===== src/rtl/sysx_pkg.sv =====
// Shared sysX definitions: transaction states, status-byte layout, internal ID register.
// Bus-side vectors use [0:N] numbering, so bit 0 is the most significant bit.
package sysx_pkg;

  typedef enum logic [2:0] {
    sIdle     = 3'd0,
    sCommand  = 3'd1,
    sHighHigh = 3'd2,
    sHigh     = 3'd3,
    sLow      = 3'd4,
    sLowLow   = 3'd5,
    sEnd      = 3'd6
  } tState;

  localparam logic [0:6] cInternalAddr     = 7'h7F;
  localparam logic [0:7] cIdHigh           = 8'h53;
  localparam logic [0:7] cIdLow            = 8'h58;
  localparam int         cStatusPresentBit = 0;
  localparam int         cStatusPendingBit = 7;

  function automatic logic [0:7] statusByte(input logic pending);
    logic [0:7] status;
    status                    = '0;
    status[cStatusPresentBit] = 1'b1;
    status[cStatusPendingBit] = pending;
    return status;
  endfunction

  function automatic logic [0:31] internalWord(input logic pending);
    return {cIdHigh, cIdLow, 15'h0000, pending};
  endfunction

  // Successor of a data-byte state; sLowLow is handled by the caller.
  function automatic tState nextDataState(input tState state);
    tState next;
    case (state)
      sHighHigh: next = sHigh;
      sHigh:     next = sLow;
      sLow:      next = sLowLow;
      default:   next = sEnd;
    endcase
    return next;
  endfunction

endpackage


===== src/rtl/sysx_sync.sv =====
// Multi-flop synchronizer for asynchronous bus inputs, with per-bit rise/fall pulses
// derived from the synchronized value (pulses last one iClock cycle).
module sysx_sync #(
  parameter int pWidth  = 1,
  parameter int pStages = 2
) (
  input  logic              iClock,
  input  logic              iReset,
  input  logic [pWidth-1:0] iAsync,
  output logic [pWidth-1:0] oSync,
  output logic [pWidth-1:0] oRise,
  output logic [pWidth-1:0] oFall
);

  logic [pWidth-1:0] stages [pStages];
  logic [pWidth-1:0] prev;

  always_ff @(posedge iClock or posedge iReset) begin
    if (iReset) begin
      for (int i = 0; i < pStages; i++) stages[i] <= '0;
      prev <= '0;
    end else begin
      stages[0] <= iAsync;
      for (int i = 1; i < pStages; i++) stages[i] <= stages[i-1];
      prev <= stages[pStages-1];
    end
  end

  assign oSync = stages[pStages-1];
  assign oRise = oSync & ~prev;
  assign oFall = ~oSync & prev;

endmodule


===== src/rtl/sysx_slave.sv =====
// sysX v1 slave endpoint: decodes 5-byte bus transactions (command + 4 data bytes)
// into single-cycle local register reads/writes and raises the bus interrupt.
module sysx_slave
  import sysx_pkg::*;
#(
  parameter logic [1:0] pAddress    = 2'd1,
  parameter int         pSyncStages = 2
) (
  input  logic        iClock,
  input  logic        iReset,
  input  logic        iBusClock,
  input  logic [1:0]  iBusSelect,
  input  logic [0:7]  iBusMOSI,
  output logic [0:7]  oBusMISO,
  output logic        oBusMISOEnable,
  output logic        oBusInterrupt,
  output logic [0:6]  oRegAddr,
  output logic [0:31] oRegWData,
  output logic        oRegWrite,
  output logic        oRegRead,
  input  logic [0:31] iRegRData,
  input  logic        iIrq,
  output tState       oDebugState
);

  logic        busClkSync, busRise, busFall;
  logic [1:0]  selSync, selRise, selFall;
  logic [0:7]  mosiSync, mosiRise, mosiFall;
  logic        unusedEdges;

  sysx_sync #(.pWidth(1), .pStages(pSyncStages)) uClockSync (
    .iClock (iClock),
    .iReset (iReset),
    .iAsync (iBusClock),
    .oSync  (busClkSync),
    .oRise  (busRise),
    .oFall  (busFall)
  );

  sysx_sync #(.pWidth(2), .pStages(pSyncStages)) uSelectSync (
    .iClock (iClock),
    .iReset (iReset),
    .iAsync (iBusSelect),
    .oSync  (selSync),
    .oRise  (selRise),
    .oFall  (selFall)
  );

  sysx_sync #(.pWidth(8), .pStages(pSyncStages)) uMosiSync (
    .iClock (iClock),
    .iReset (iReset),
    .iAsync (iBusMOSI),
    .oSync  (mosiSync),
    .oRise  (mosiRise),
    .oFall  (mosiFall)
  );

  assign unusedEdges = ^{busClkSync, selRise, selFall, mosiRise, mosiFall};

  tState       state;
  logic        selected;
  logic        isWrite;
  logic        isInternal;
  logic [0:31] shiftReg;
  logic [0:31] accum;
  logic        pending;
  logic        irqPrev;
  logic        irqSet;
  logic        irqClear;

  assign selected       = (selSync == pAddress);
  assign oBusMISOEnable = selected;
  assign oBusInterrupt  = pending;
  assign oDebugState    = state;

  always_ff @(posedge iClock or posedge iReset) begin
    if (iReset) begin
      state      <= sIdle;
      oBusMISO   <= '0;
      oRegAddr   <= '0;
      oRegWData  <= '0;
      oRegWrite  <= 1'b0;
      oRegRead   <= 1'b0;
      isWrite    <= 1'b0;
      isInternal <= 1'b0;
      shiftReg   <= '0;
      accum      <= '0;
    end else begin
      oRegWrite <= 1'b0;
      oRegRead  <= 1'b0;
      // Local read data is valid exactly one cycle after the read strobe.
      if (oRegRead) shiftReg <= iRegRData;

      if (!selected) begin
        state    <= sIdle;
        oBusMISO <= '0;
      end else begin
        case (state)
          sIdle: begin
            state    <= sCommand;
            oBusMISO <= statusByte(pending);
          end
          sCommand: begin
            // No falling edge precedes the command byte, so status is kept live here.
            oBusMISO <= statusByte(pending);
            if (busRise) begin
              state      <= sHighHigh;
              isWrite    <= mosiSync[0];
              isInternal <= (mosiSync[1:7] == cInternalAddr);
              if (mosiSync[1:7] != cInternalAddr) begin
                oRegAddr <= mosiSync[1:7];
                oRegRead <= ~mosiSync[0];
              end else if (!mosiSync[0]) begin
                shiftReg <= internalWord(pending);
              end
            end
          end
          sHighHigh, sHigh, sLow, sLowLow: begin
            if (busFall) begin
              oBusMISO <= isWrite ? 8'h00 : shiftReg[0:7];
              shiftReg <= {shiftReg[8:31], 8'h00};
            end
            if (busRise) begin
              accum <= {accum[8:31], mosiSync};
              if (state == sLowLow) begin
                state <= sEnd;
                if (isWrite && !isInternal) begin
                  oRegWrite <= 1'b1;
                  oRegWData <= {accum[8:31], mosiSync};
                end
              end else begin
                state <= nextDataState(state);
              end
            end
          end
          sEnd: begin
            state <= sEnd;
          end
          default: begin
            state <= sIdle;
          end
        endcase
      end
    end
  end

  // Reading the internal register acknowledges the interrupt; a new edge in the same cycle wins.
  assign irqSet   = iIrq & ~irqPrev;
  assign irqClear = selected && busRise && (state == sLowLow) && isInternal && !isWrite;

  always_ff @(posedge iClock or posedge iReset) begin
    if (iReset) begin
      irqPrev <= 1'b0;
      pending <= 1'b0;
    end else begin
      irqPrev <= iIrq;
      if (irqSet) pending <= 1'b1;
      else if (irqClear) pending <= 1'b0;
    end
  end

endmodule


===== config.mk =====
export PLATFORM = ihp-sg13g2
export DESIGN_NAME = sysx_slave
export DESIGN_NICKNAME = d
export VERILOG_FILES = /design/src/rtl/sysx_pkg.sv /design/src/rtl/sysx_sync.sv /design/src/rtl/sysx_slave.sv
export SDC_FILE = /design/constraint.sdc
export NUM_CORES = 1
export LEC_CHECK = 0
export ABC_AREA = 1
export BUFFER_PORTS_ARGS = -buffer_cell sg13g2_buf_2
export CAP_MARGIN = 20
export CORE_MARGIN = 20
export CORE_UTILIZATION = 60
export CTS_CLUSTER_SIZE = 7
export DETAILED_ROUTE_END_ITERATION = 7
export PLACE_DENSITY = 0.87
export SLEW_MARGIN = 25
export SYNTH_ARGS = -nofsm -noshare
export SYNTH_HDL_FRONTEND = slang
export SYNTH_SLANG_ARGS = --single-unit

===== constraint.sdc =====
create_clock -name iClock -period 6.05 [get_ports iClock]
set_input_delay 0.3025 -clock iClock [delete_from_list [all_inputs] [get_ports iClock]]
set_output_delay 0.3025 -clock iClock [all_outputs]
set_load 0.02 [all_outputs]

==> results of run 1 <==
==> per-stage QoR <==
step	area [µm²]	std cells	util	total power, mW	hold slack (ns)
after floorplan	10300	549	-	1.40	0.184
after global placement	11200	674	0.685	1.43	0.186
after detailed placement	11200	674	0.685	1.44	0.184
after CTS	12200	742	0.752	2.08	0.0551
after global routing	12200	742	0.752	2.15	0.0355
final	12200	742	0.752	2.08	0.0693
==> critical path: cells and delay by family, from the launching register on <==
| family | cells | cell delay [ns] |
|---|---|---|
| AND/OR/NAND/NOR | 5 | 0.40 |
| AO/OA/AOI/OAI | 1 | 0.04 |
| buffers and inverters | 5 | 0.71 |
| flip-flops | 1 | 0.25 |
==> cells in the mapped netlist <==
cell type | instances | area, µm²
buf_1 | 3 | 21.8
buf_4 | 5 | 72.6
buf_2 | 7 | 63.5
nand3b_1 | 1 | 12.7
nor2_2 | 6 | 65.3
nor3_1 | 3 | 27.2
nor4_1 | 1 | 10.9
o21ai_1 | 90 | 816
nand2_2 | 11 | 120
nor2b_1 | 7 | 63.5
mux2_1 | 18 | 327
nor2_1 | 13 | 94.3
dfrbpq_1 | 135 | 6610
inv_2 | 5 | 36.3
a22oi_1 | 1 | 10.8
a21o_1 | 1 | 12.7
a21oi_1 | 12 | 109
nor3_2 | 1 | 16.3
nand2b_2 | 1 | 14.5
nand2_1 | 146 | 1060
inv_1 | 49 | 267
buf_8 | 10 | 236
nand3_1 | 12 | 109
nand2b_1 | 10 | 90.7
inv_4 | 1 | 10.9
==> worst max path at each step <==
stage | start | end
after floorplan | iReset | accum[10]$_DFFE_PP0P_
after global placement | iReset | oRegWData[8]$_DFFE_PP0P_
after detailed placement | iReset | oRegWData[12]$_DFFE_PP0P_
after CTS | oDebugState[1]$_DFFE_PP0P_ | accum[11]$_DFFE_PP0P_
after global routing | uSelectSync.oSync[0]$_DFF_PP0_ | oRegWData[5]$_DFFE_PP0P_
final | oDebugState[1]$_DFFE_PP0P_ | accum[11]$_DFFE_PP0P_
==> flip-flops by register name, indices dropped and copies added, names as in the netlist, 2 cells and up <==
name / cells
shiftReg: 32
oRegAddr: 7
uSelectSync.stages: 2
uMosiSync.oSync: 8
oRegWData: 32
oBusMISO: 8
uSelectSync.oSync: 2
uMosiSync.stages: 8
accum: 24
oDebugState: 3
==> power groups by stage <==
stage	registers, mW	logic [mW]	clock network (mW)
6_report	1.31	0.122	0.645
5_1_grt	1.32	0.137	0.692
4_1_cts	1.31	0.122	0.646
3_5_place_dp	1.33	0.116	0
3_3_place_gp	1.32	0.110	0
2_1_floorplan	1.33	0.0731	0
==> metal layers <==
layer,vias to the layer above,GRT usage,part of all wire
Metal2,1985,0.235,0.55
Metal1,2247,-,-
Metal5,-,0,0.0013
Metal4,6,0.000788,0.031
Metal3,102,0.128,0.42
==> cell type report <==
cell class | instances | area [µm²] | share of cell area
sequential | 135 | 6610 | 0.540
multi-input combinational | 334 | 2960 | 0.242
timing repair buffer | 162 | 1460 | 0.120
clock buffer | 49 | 856 | 0.0699
inverter | 55 | 314 | 0.0256
clock inverter | 7 | 38.1 | 0.00311
==> cell families (layout without fill, tap and decap cells) <==
| family | Yosys count | count (layout) | synth area share |
|---|---|---|---|
| AND/OR/NAND/NOR | 212 | 212 | 0.164 |
| flip-flops | 135 | 135 | 0.643 |
| AO/OA/AOI/OAI | 104 | 104 | 0.0923 |
| buffers and inverters | 80 | 273 | 0.0688 |
| multiplexers | 18 | 18 | 0.0318 |
==> timing repair <==
| item | in CTS | in global routing |
|---|---|---|
| hold buffers | 12 | 0 |
| setup endpoints to repair | 0 | 0 |
| setup buffers | 0 | 0 |
| hold endpoints to repair | 12 | 0 |
==> impl_metrics.env, run 1 <==
export IMPL_status="complete, but fails checks"
export IMPL_violations="fanout limit"
export IMPL_die_w_um=171
export IMPL_timing_rr_end="accum[11]$_DFFE_PP0P_"
export IMPL_cp_slowest_stage_delay_ns=0.25
export IMPL_drtIter0Drc=184
export IMPL_cts_root_buffer="buf_4"
export IMPL_pin_count=100
export IMPL_clock_latency_ns=0.43
export IMPL_first_pass_iters=4
export IMPL_drive_above_1_share=0.233
export IMPL_antenna_found_initial=0
export IMPL_clkPwrFrac=0.310
export IMPL_critPathLaunchType="flop"
export IMPL_synth_warnings=1
export IMPL_drt_total_wl_um=18600
export IMPL_htreeDepth=5
export IMPL_core_region_area_um2=16300
export IMPL_place_gp_congestion=0.505
export IMPL_max_cap_viol_count=0
export IMPL_post_place_ws_ns=4.34
export IMPL_cts_made_buffers=49
export IMPL_cpMostUsedCell="buf_1"
export IMPL_vias_per_cell=5.85
export IMPL_die_h_um=171
export IMPL_endpoint_kind="flop"
export IMPL_path_cells="nor2_2 > nor2_2 > nand2_2 > inv_1 > nand2_2 > buf_1 > buf_1 > buf_1 > buf_1 > nand2_1 > o21ai_1"
export IMPL_fmax_mhz=658
export IMPL_dp_hpwl_um=13400
export IMPL_slew_headroom=0.864
export IMPL_reg2reg_depth=11
export IMPL_seq_area_frac_synth=0.643
export IMPL_wl_per_cell_um=25.1
export IMPL_p_seq_frac=0.631
export IMPL_fin_skew_ns=0.0116
export IMPL_clkTransAtPathRegs_ns=0.04
export IMPL_vias=4340
export IMPL_cts_resized=0
export IMPL_dr_wl_metal3_um=7730
export IMPL_setup_ws_ns=4.53
export IMPL_grt_use_total=0.0878
export IMPL_cp_data_required_time_ns=6.35
export IMPL_mostFrequentLayoutCell="nand2_1"
export IMPL_reg2reg_slack_ns=4.53
export IMPL_synth_area_per_cell_um2=18.7
export IMPL_hold_viol=0
export IMPL_post_route_period_util=0.251
export IMPL_metal4_length_um=580
export IMPL_syn_inst=549
export IMPL_cp_max_fo=8
export IMPL_min_delay_path_depth=3
export IMPL_criticalPathCategory="reg2reg"
export IMPL_setup_violations=0
export IMPL_nets=783
export IMPL_drt_metal2_wl_um=10300
export IMPL_ys_types=25
export IMPL_grt_pass1_wl_um=29200
export IMPL_min_from="iRegRData[28]"
export IMPL_min_to="shiftReg[28]$_DFF_PP0_"
export IMPL_pwr_share_comb=0.059
export IMPL_power_switching_mw=0.340
export IMPL_rsz0062_at_grt="false"
export IMPL_grt_pass1_vias=4438
export IMPL_setup_tns_ns=0
export IMPL_postRouteAntennaNets=0
export IMPL_area_delta_synth_final_pct=19.1
export IMPL_p_int_mw=1.74
export IMPL_clk_path_buf_depth=3
export IMPL_worst_path_max_delay_cell="dfrbpq_1"
export IMPL_slew_viol_final=0
export IMPL_gr_total_overflow=0
export IMPL_grt_max_degree=17
export IMPL_power_density_nw_per_um2=170
export IMPL_start_util=0.631
export IMPL_ir_drop_v=0.00214
export IMPL_power_leakage_nw=343
export IMPL_num_fill_cells=652
export IMPL_rows=33
export IMPL_drcViolationCount=0
export IMPL_die_area_um2=29200
export IMPL_cts_tree="done"
export IMPL_cp_data_arrival_time_ns=1.82
export IMPL_synth_nets=595
export IMPL_syn_area_um2=10300
export IMPL_layout_common_cells="146 x nand2_1, 135 x dfrbpq_1, 99 x buf_2"
export IMPL_hp_class="in2reg"
export IMPL_numClockSinks=135
export IMPL_switching_share=0.163
export IMPL_r2r_start="oDebugState[1]$_DFFE_PP0P_"
export IMPL_n_antenna_cell=0
export IMPL_numPortBuffers=99
export IMPL_ys_ff_latch=135
export IMPL_period_needed_ns=1.52
export IMPL_drv_fanout=1
export IMPL_nWellTaps=0
export IMPL_worst_pin_slew_ns=0.341
No activity file was read; power rests on OpenSTA's default activity.
==> run 2, diff against run 1 <==
--- a/config.mk
+++ b/config.mk
@@ -5,14 +5,14 @@
 export SDC_FILE = /design/constraint.sdc
 export NUM_CORES = 1
 export LEC_CHECK = 0
-export ABC_AREA = 1
+export ABC_AREA = 0
 export BUFFER_PORTS_ARGS = -buffer_cell sg13g2_buf_2
 export CAP_MARGIN = 20
 export CORE_MARGIN = 20
-export CORE_UTILIZATION = 60
+export CORE_UTILIZATION = 55
 export CTS_CLUSTER_SIZE = 7
 export DETAILED_ROUTE_END_ITERATION = 7
-export PLACE_DENSITY = 0.87
+export PLACE_DENSITY = 0.81
 export SLEW_MARGIN = 25
 export SYNTH_ARGS = -nofsm -noshare
 export SYNTH_HDL_FRONTEND = slang
==> constraint.sdc (replaced) <==
create_clock -name iClock -period 1.4 [get_ports iClock]
set_input_delay 0.07 -clock iClock [delete_from_list [all_inputs] [get_ports iClock]]
set_output_delay 0.07 -clock iClock [all_outputs]
set_load 0.02 [all_outputs]
==> run 2 against run 1 <==
The run still ends with fanout limit unresolved. Sequential share of layout area is 2.1 points lower. Critical endpoint is now oRegWData[3]$_DFFE_PP0P_. Fmax up 16%. Global-route usage is 0.68 points lower.
==> impl_metrics.env, run 2 <==
export IMPL_synth_compound_area_frac=0.0411
export IMPL_syn_inst=405
export IMPL_fin_skew_ns=0.00828
export IMPL_yosys_cell_count_top_type="dfrbpq_1"
export IMPL_synth_top_cell_by_area="dfrbpq_1"
export IMPL_grt_use_metal4=0.000885
export IMPL_mostFrequentLayoutCell="dfrbpq_1"
export IMPL_dp_cells=545
export IMPL_clock_latency_ns=0.43
export IMPL_grt_pass1_wl_um=28500
export IMPL_drt_total_wl_um=18100
export IMPL_criticalPathCategory="reg2reg"
export IMPL_cp_data_arrival_time_ns=1.61
export IMPL_start_util=0.577
export IMPL_power_mw=8.80
export IMPL_worstSetupEndpoint="oRegWData[3]$_DFFE_PP0P_"
export IMPL_area_delta_synth_final_pct=27.9
export IMPL_synth_area_top_cells="dfrbpq_1 66%, mux2_1 17%, nand2_1 2.5%"
export IMPL_timing_rr_end="oRegWData[3]$_DFFE_PP0P_"
export IMPL_layout_common_cells="135 x dfrbpq_1, 112 x buf_2, 91 x mux2_1"
export IMPL_drive_above_1_share=0.274
export IMPL_max_cap_viol_count=0
export IMPL_nets=688
export IMPL_power_switching_mw=1.37
export IMPL_period_needed_ns=1.31
export IMPL_post_place_ws_ns=0.0156
export IMPL_hold_viol=0
export IMPL_rsz0062_at_grt="false"
export IMPL_htreeDepth=5
export IMPL_clkTransAtPathRegs_ns=0.04
export IMPL_reg_top3="oRegWData (32), shiftReg (32), accum (24)"
export IMPL_synthSimpleGateAreaFrac=0.0920
export IMPL_die_h_um=175
export IMPL_ir_drop_v=0.0107
export IMPL_drv_fanout=1
export IMPL_cp_data_required_time_ns=1.70
export IMPL_die_area_um2=30500
export IMPL_seq_area_frac_synth=0.664
export IMPL_yosysTopAreaCellShare=0.664
export IMPL_ys_ff_latch=135
export IMPL_synth_warnings=1
export IMPL_n_antenna_cell=0
export IMPL_dr_wl_metal3_um=7580
export IMPL_grt_max_degree=17
export IMPL_worst_pin_slew_ns=0.269
export IMPL_synth_ff_type="dfrbpq_1"
export IMPL_synth_xor_area_share=0.00146
export IMPL_synth_mux_area_frac=0.172
export IMPL_power_leakage_nw=395
export IMPL_post_route_period_util=0.938
export IMPL_dp_hpwl_um=12900
export IMPL_reg2reg_depth=7
export IMPL_vias_per_cell=5.87
export IMPL_r2r_start="uSelectSync.oSync[1]$_DFF_PP0_"
export IMPL_vias=3801
export IMPL_switching_share=0.155
export IMPL_hp_class="in2async"
export IMPL_drt_metal2_wl_um=9950
export IMPL_cp_max_fo=8
export IMPL_p_int_mw=7.43
export IMPL_clk_path_buf_depth=3
export IMPL_slew_headroom=0.893
export IMPL_syn_area_um2=9960
export IMPL_drtIter0Drc=134
export IMPL_pin_count=100
export IMPL_grt_pass1_vias=4133
export IMPL_core_region_area_um2=17300
export IMPL_status="complete, but fails checks"
export IMPL_first_pass_iters=4
export IMPL_place_gp_congestion=0.519
export IMPL_endpoint_kind="flop"
export IMPL_synth_nets=451
export IMPL_use_metal2=0.213
export IMPL_clkPwrFrac=0.314
export IMPL_cts_tree="done"
export IMPL_die_w_um=175
export IMPL_rows=34
export IMPL_slew_viol_final=0
export IMPL_fmax_mhz=762
export IMPL_setup_violations=0
export IMPL_cts_made_buffers=49
export IMPL_finalNonFillerCells=647
export IMPL_power_density_nw_per_um2=691
export IMPL_violations="fanout limit"
export IMPL_reg2reg_slack_ns=0.09
export IMPL_grtUsagemetal3=0.121
export IMPL_synth_cells_most_frequent="135 x dfrbpq_1, 91 x mux2_1, 35 x nand2_1, 18 x o21ai_1"
export IMPL_grt_use_total=0.0810
export IMPL_metal4_length_um=572
export IMPL_crit_path_start="uSelectSync.oSync[1]$_DFF_PP0_"
export IMPL_postRouteAntennaNets=0
export IMPL_antenna_found_initial=0
export IMPL_ys_types=31
export IMPL_nWellTaps=0
export IMPL_critPathLaunchType="flop"
export IMPL_pwr_share_comb=0.057
export IMPL_numPortBuffers=99
export IMPL_cts_root_buffer="buf_4"
export IMPL_synth_area_per_cell_um2=24.6
export IMPL_numClockSinks=135
export IMPL_busiest_layer="Metal2"
export IMPL_setup_tns_ns=0
export IMPL_synth_comb_area_leader="multiplexers"
export IMPL_drcViolationCount=0
export IMPL_gr_total_overflow=0
export IMPL_hold_slack_ns=0.0127
export IMPL_setup_ws_ns=0.0870
export IMPL_wl_per_cell_um=28.0
export IMPL_p_seq_frac=0.629
[run 2: cell types whose count changed after synthesis, moves of 8 or more]
cell,previous run,this run
nor3_1,3,16
nand3_1,12,2
mux2_1,18,91
o21ai_1,90,18
nand2_2,11,0
or2_1,0,8
buf_1,3,11
inv_1,49,8
nand2_1,146,35
[run 2: layout make-up]
type / instances / area, µm²
inverters: 9 / 59.9
repair buffers: 207 / 2120
clock buffers: 49 / 856
flip-flops and latches: 135 / 6610
fillers: 650 / 4530
clock inverters: 7 / 38.1
multi-input cells: 240 / 3050
[run 2: repair_timing]
action | in CTS | in global routing
endpoints found under the hold margin | 42 | 1
setup endpoints to repair | 2 | 22
resized for setup | 0 | 2
gates cloned | 0 | 0
setup buffers | 2 | 2
hold buffers | 41 | 1
pin swaps | 1 | 2
[run 2: per-stage QoR]
step / area, µm² / util
2_1_floorplan: 9970 / -
3_3_place_gp: 11100 / 0.644
3_5_place_dp: 11100 / 0.644
4_1_cts: 12700 / 0.736
5_1_grt: 12700 / 0.738
6_report: 12700 / 0.738
[run 2: worst min-delay path by stage]
stage	end	cells past startpoint	slack, ns
after global routing	accum[13]$_DFFE_PP0P_	3	0.02
after global placement	uMosiSync.stages[9]$_DFF_PP0_	1	0.16
final	accum[13]$_DFFE_PP0P_	3	0.01
after detailed placement	uMosiSync.stages[15]$_DFF_PP0_	1	0.16
after floorplan	irqPrev$_DFF_PP0_	0	0.10
after CTS	shiftReg[7]$_DFF_PP0_	4	0.003
[run 2: kinds of logic (layout without fill, tap and decap cells)]
kind of cell,after synthesis,after routing
XOR/XNOR,1,1
buffers and inverters,30,272
AND/OR/NAND/NOR,103,103
flip-flops,135,135
multiplexers,94,94
AO/OA/AOI/OAI,42,42
[run 2: worst max-delay path, cell delays in order, from the launching register on]
cell,delay (ns)
dfrbpq_1,0.17
nand2b_2,0.19
inv_4,0.05
nand3_1,0.12
nor4_2,0.13
buf_2,0.17
buf_2,0.17
mux2_1,0.19
[run 2: power by group through the flow]
| stage | Clock [mW] | Combinational (mW) | Sequential, mW |
|---|---|---|---|
| floorplan | 0 | 0.247 | 5.58 |
| detailed placement | 0 | 0.422 | 5.58 |
| CTS | 2.79 | 0.497 | 5.53 |
| finish | 2.77 | 0.502 | 5.53 |
| global placement | 0 | 0.407 | 5.57 |
| global route | 2.96 | 0.545 | 5.55 |
[run 2: routing by layer]
metal   up-vias  share of wire
Metal1     1996              -
Metal2     1733           0.55
Metal3       72           0.42
Metal4        0          0.032
Metal5        -              0
==> run 3, diff against run 2 <==
--- a/config.mk
+++ b/config.mk
@@ -9,11 +9,10 @@
 export BUFFER_PORTS_ARGS = -buffer_cell sg13g2_buf_2
 export CAP_MARGIN = 20
 export CORE_MARGIN = 20
-export CORE_UTILIZATION = 55
+export CORE_UTILIZATION = 59
 export CTS_CLUSTER_SIZE = 7
 export DETAILED_ROUTE_END_ITERATION = 7
-export PLACE_DENSITY = 0.81
-export SLEW_MARGIN = 25
+export PLACE_DENSITY = 0.86
 export SYNTH_ARGS = -nofsm -noshare
 export SYNTH_HDL_FRONTEND = slang
 export SYNTH_SLANG_ARGS = --single-unit
==> constraint.sdc (replaced) <==
create_clock -name iClock -period 1.6 [get_ports iClock]
set_input_delay 0.08 -clock iClock [delete_from_list [all_inputs] [get_ports iClock]]
set_output_delay 0.08 -clock iClock [all_outputs]
set_load 0.02 [all_outputs]
==> run 3 against run 2 <==
Die area down 5.2%. Fmax down 10%. Worst setup slack better by 0.049 ns. Clock power down 12%. Utilization up 4.5 points. The flow still finishes with violations (fanout limit). Critical path depth down 1. Non-clock buffer count down 8. Final area down 0.65%. Combinational power down 13%. First-iteration DRC count up 40%. Hold slack better by 0.0038 ns.
==> impl_metrics.env, run 3 (synthesis results as in run 2) <==
export IMPL_timing_rr_end="oRegWData[30]$_DFFE_PP0P_"
export IMPL_cp_data_arrival_time_ns=1.77
export IMPL_min_from="iRegRData[3]"
export IMPL_stdcell_area_um2=12700
export IMPL_n_antenna_cell=0
export IMPL_max_cap_viol_count=0
export IMPL_numPortBuffers=99
export IMPL_final_util=0.783
export IMPL_place_gp_congestion=0.521
export IMPL_dpl_cell_area_um2=11100
export IMPL_vias_per_cell=6.08
export IMPL_first_pass_iters=4
export IMPL_vias=3885
export IMPL_area_delta_synth_final_pct=27.1
export IMPL_die_h_um=170
export IMPL_setup_tns_ns=0
export IMPL_pin_count=100
export IMPL_mostFrequentLayoutCell="dfrbpq_1"
export IMPL_critPathLaunchType="flop"
export IMPL_drt_total_wl_um=18800
export IMPL_post_route_period_util=0.915
export IMPL_num_fill_cells=562
export IMPL_min_to="shiftReg[3]$_DFF_PP0_"
export IMPL_grt_max_degree=17
export IMPL_drtIter0Drc=187
export IMPL_antenna_found_initial=0
export IMPL_hp_class="in2reg"
export IMPL_r2r_start="uClockSync.oSync$_DFF_PP0_"
export IMPL_cts_made_buffers=49
export IMPL_clkTransAtPathRegs_ns=0.04
export IMPL_grt_use_total=0.0896
export IMPL_clk_path_buf_depth=3
export IMPL_drcViolationCount=0
export IMPL_fin_skew_ns=0.0105
export IMPL_reg2reg_depth=6
export IMPL_reg2reg_slack_ns=0.14
export IMPL_violations="fanout limit"
export IMPL_dp_cells=545
export IMPL_rsz0062_at_grt="false"
export IMPL_hold_slack_ns=0.0165
export IMPL_power_density_nw_per_um2=610
export IMPL_numClockSinks=135
export IMPL_power_mw=7.72
export IMPL_power_leakage_nw=332
export IMPL_regArea_um2=6610
export IMPL_die_area_um2=28900
export IMPL_finalNonFillerCells=639
export IMPL_setup_violations=0
export IMPL_hold_viol=0
export IMPL_cp_max_fo=8
export IMPL_slew_viol_final=0
export IMPL_layout_common_cells="135 x dfrbpq_1, 102 x buf_2, 91 x mux2_1"
export IMPL_core_region_area_um2=16200
export IMPL_dr_wl_metal3_um=7790
export IMPL_metal4_length_um=900
export IMPL_post_place_ws_ns=0.219
export IMPL_reg_top3="oRegWData (32), shiftReg (32), accum (24)"
export IMPL_htreeDepth=5
export IMPL_die_w_um=170
export IMPL_rows=33
export IMPL_grt_pass1_wl_um=29200
export IMPL_dp_hpwl_um=12800
export IMPL_endpoint_kind="flop"
export IMPL_nWellTaps=0
export IMPL_wl_per_cell_um=29.5
export IMPL_multi_input_area_um2=3060
export IMPL_ir_drop_v=0.00541
export IMPL_cp_data_required_time_ns=1.90
export IMPL_period_needed_ns=1.46
export IMPL_slew_headroom=0.849
export IMPL_drv_fanout=1
export IMPL_grt_pass1_vias=4152
export IMPL_gr_total_overflow=0
export IMPL_fmax_mhz=683
export IMPL_status="complete, but fails checks"
export IMPL_criticalPathCategory="reg2reg"
export IMPL_drt_metal2_wl_um=10100
export IMPL_cts_tree="done"
export IMPL_postRouteAntennaNets=0
export IMPL_drive_above_1_share=0.264
export IMPL_start_util=0.616
export IMPL_setup_ws_ns=0.136
export IMPL_min_delay_path_depth=4
export IMPL_clock_latency_ns=0.42
export IMPL_worst_pin_slew_ns=0.378
export IMPL_nets=680
export IMPL_cts_root_buffer="buf_4"
run 3: cell count changes in the layout (fill, tap and decap cells not counted), sizes merged:
cell	before	now
buf	214	210
dlygate4sd3	42	38
run 3: what timing repair did:
item | in CTS | in global routing
gates resized for setup | 0 | 1
setup buffers | 0 | 0
hold endpoints to repair | 39 | 0
hold buffers | 38 | 0
setup endpoints to repair | 0 | 15
run 3: per-layer routing:
| layer | vias up | global-route usage | share of wire |
|---|---|---|---|
| Metal2 | 1794 | 0.233 | 0.54 |
| Metal5 | - | 0 | 0 |
| Metal4 | 0 | 0.00845 | 0.048 |
| Metal1 | 1976 | - | - |
| Metal3 | 115 | 0.130 | 0.41 |
run 3: report_power, final:
| part | internal [mW] | switching, mW |
|---|---|---|
| registers | 4.76 | 0.0841 |
| logic | 0.241 | 0.193 |
| clock network | 1.50 | 0.947 |
run 3: worst max path at each step:
stage | from | endpoint | slack (ns) | cells past startpoint
5_1_grt | oDebugState[2]$_DFFE_PP0P_ | shiftReg[4]$_DFF_PP0_ | 0.03 | 7
2_1_floorplan | iReset | accum[10]$_DFFE_PP0P_ | 0.13 | 1
3_5_place_dp | uClockSync.oSync$_DFF_PP0_ | oRegWData[2]$_DFFE_PP0P_ | 0.22 | 6
3_3_place_gp | oDebugState[2]$_DFFE_PP0P_ | shiftReg[6]$_DFF_PP0_ | 0.28 | 7
6_report | uClockSync.oSync$_DFF_PP0_ | oRegWData[30]$_DFFE_PP0P_ | 0.14 | 6
4_1_cts | oDebugState[2]$_DFFE_PP0P_ | oRegWData[2]$_DFFE_PP0P_ | 0.15 | 6
run 3: worst max-delay path, cell delays in order (launching register included):
cell and delay [ns]:
dfrbpq_1 0.21, nor2b_2 0.19, nand3_1 0.16, nor4_2 0.20
buf_8 0.14, buf_1 0.22, mux2_1 0.21
run 3: layout make-up:
| class | count | area share |
|---|---|---|
| Sequential cell | 135 | 0.522 |
| Multi-Input combinational cell | 240 | 0.242 |
| Timing Repair Buffer | 199 | 0.161 |
| Clock buffer | 49 | 0.0676 |
| Inverter | 9 | 0.00444 |
| Clock inverter | 7 | 0.00301 |
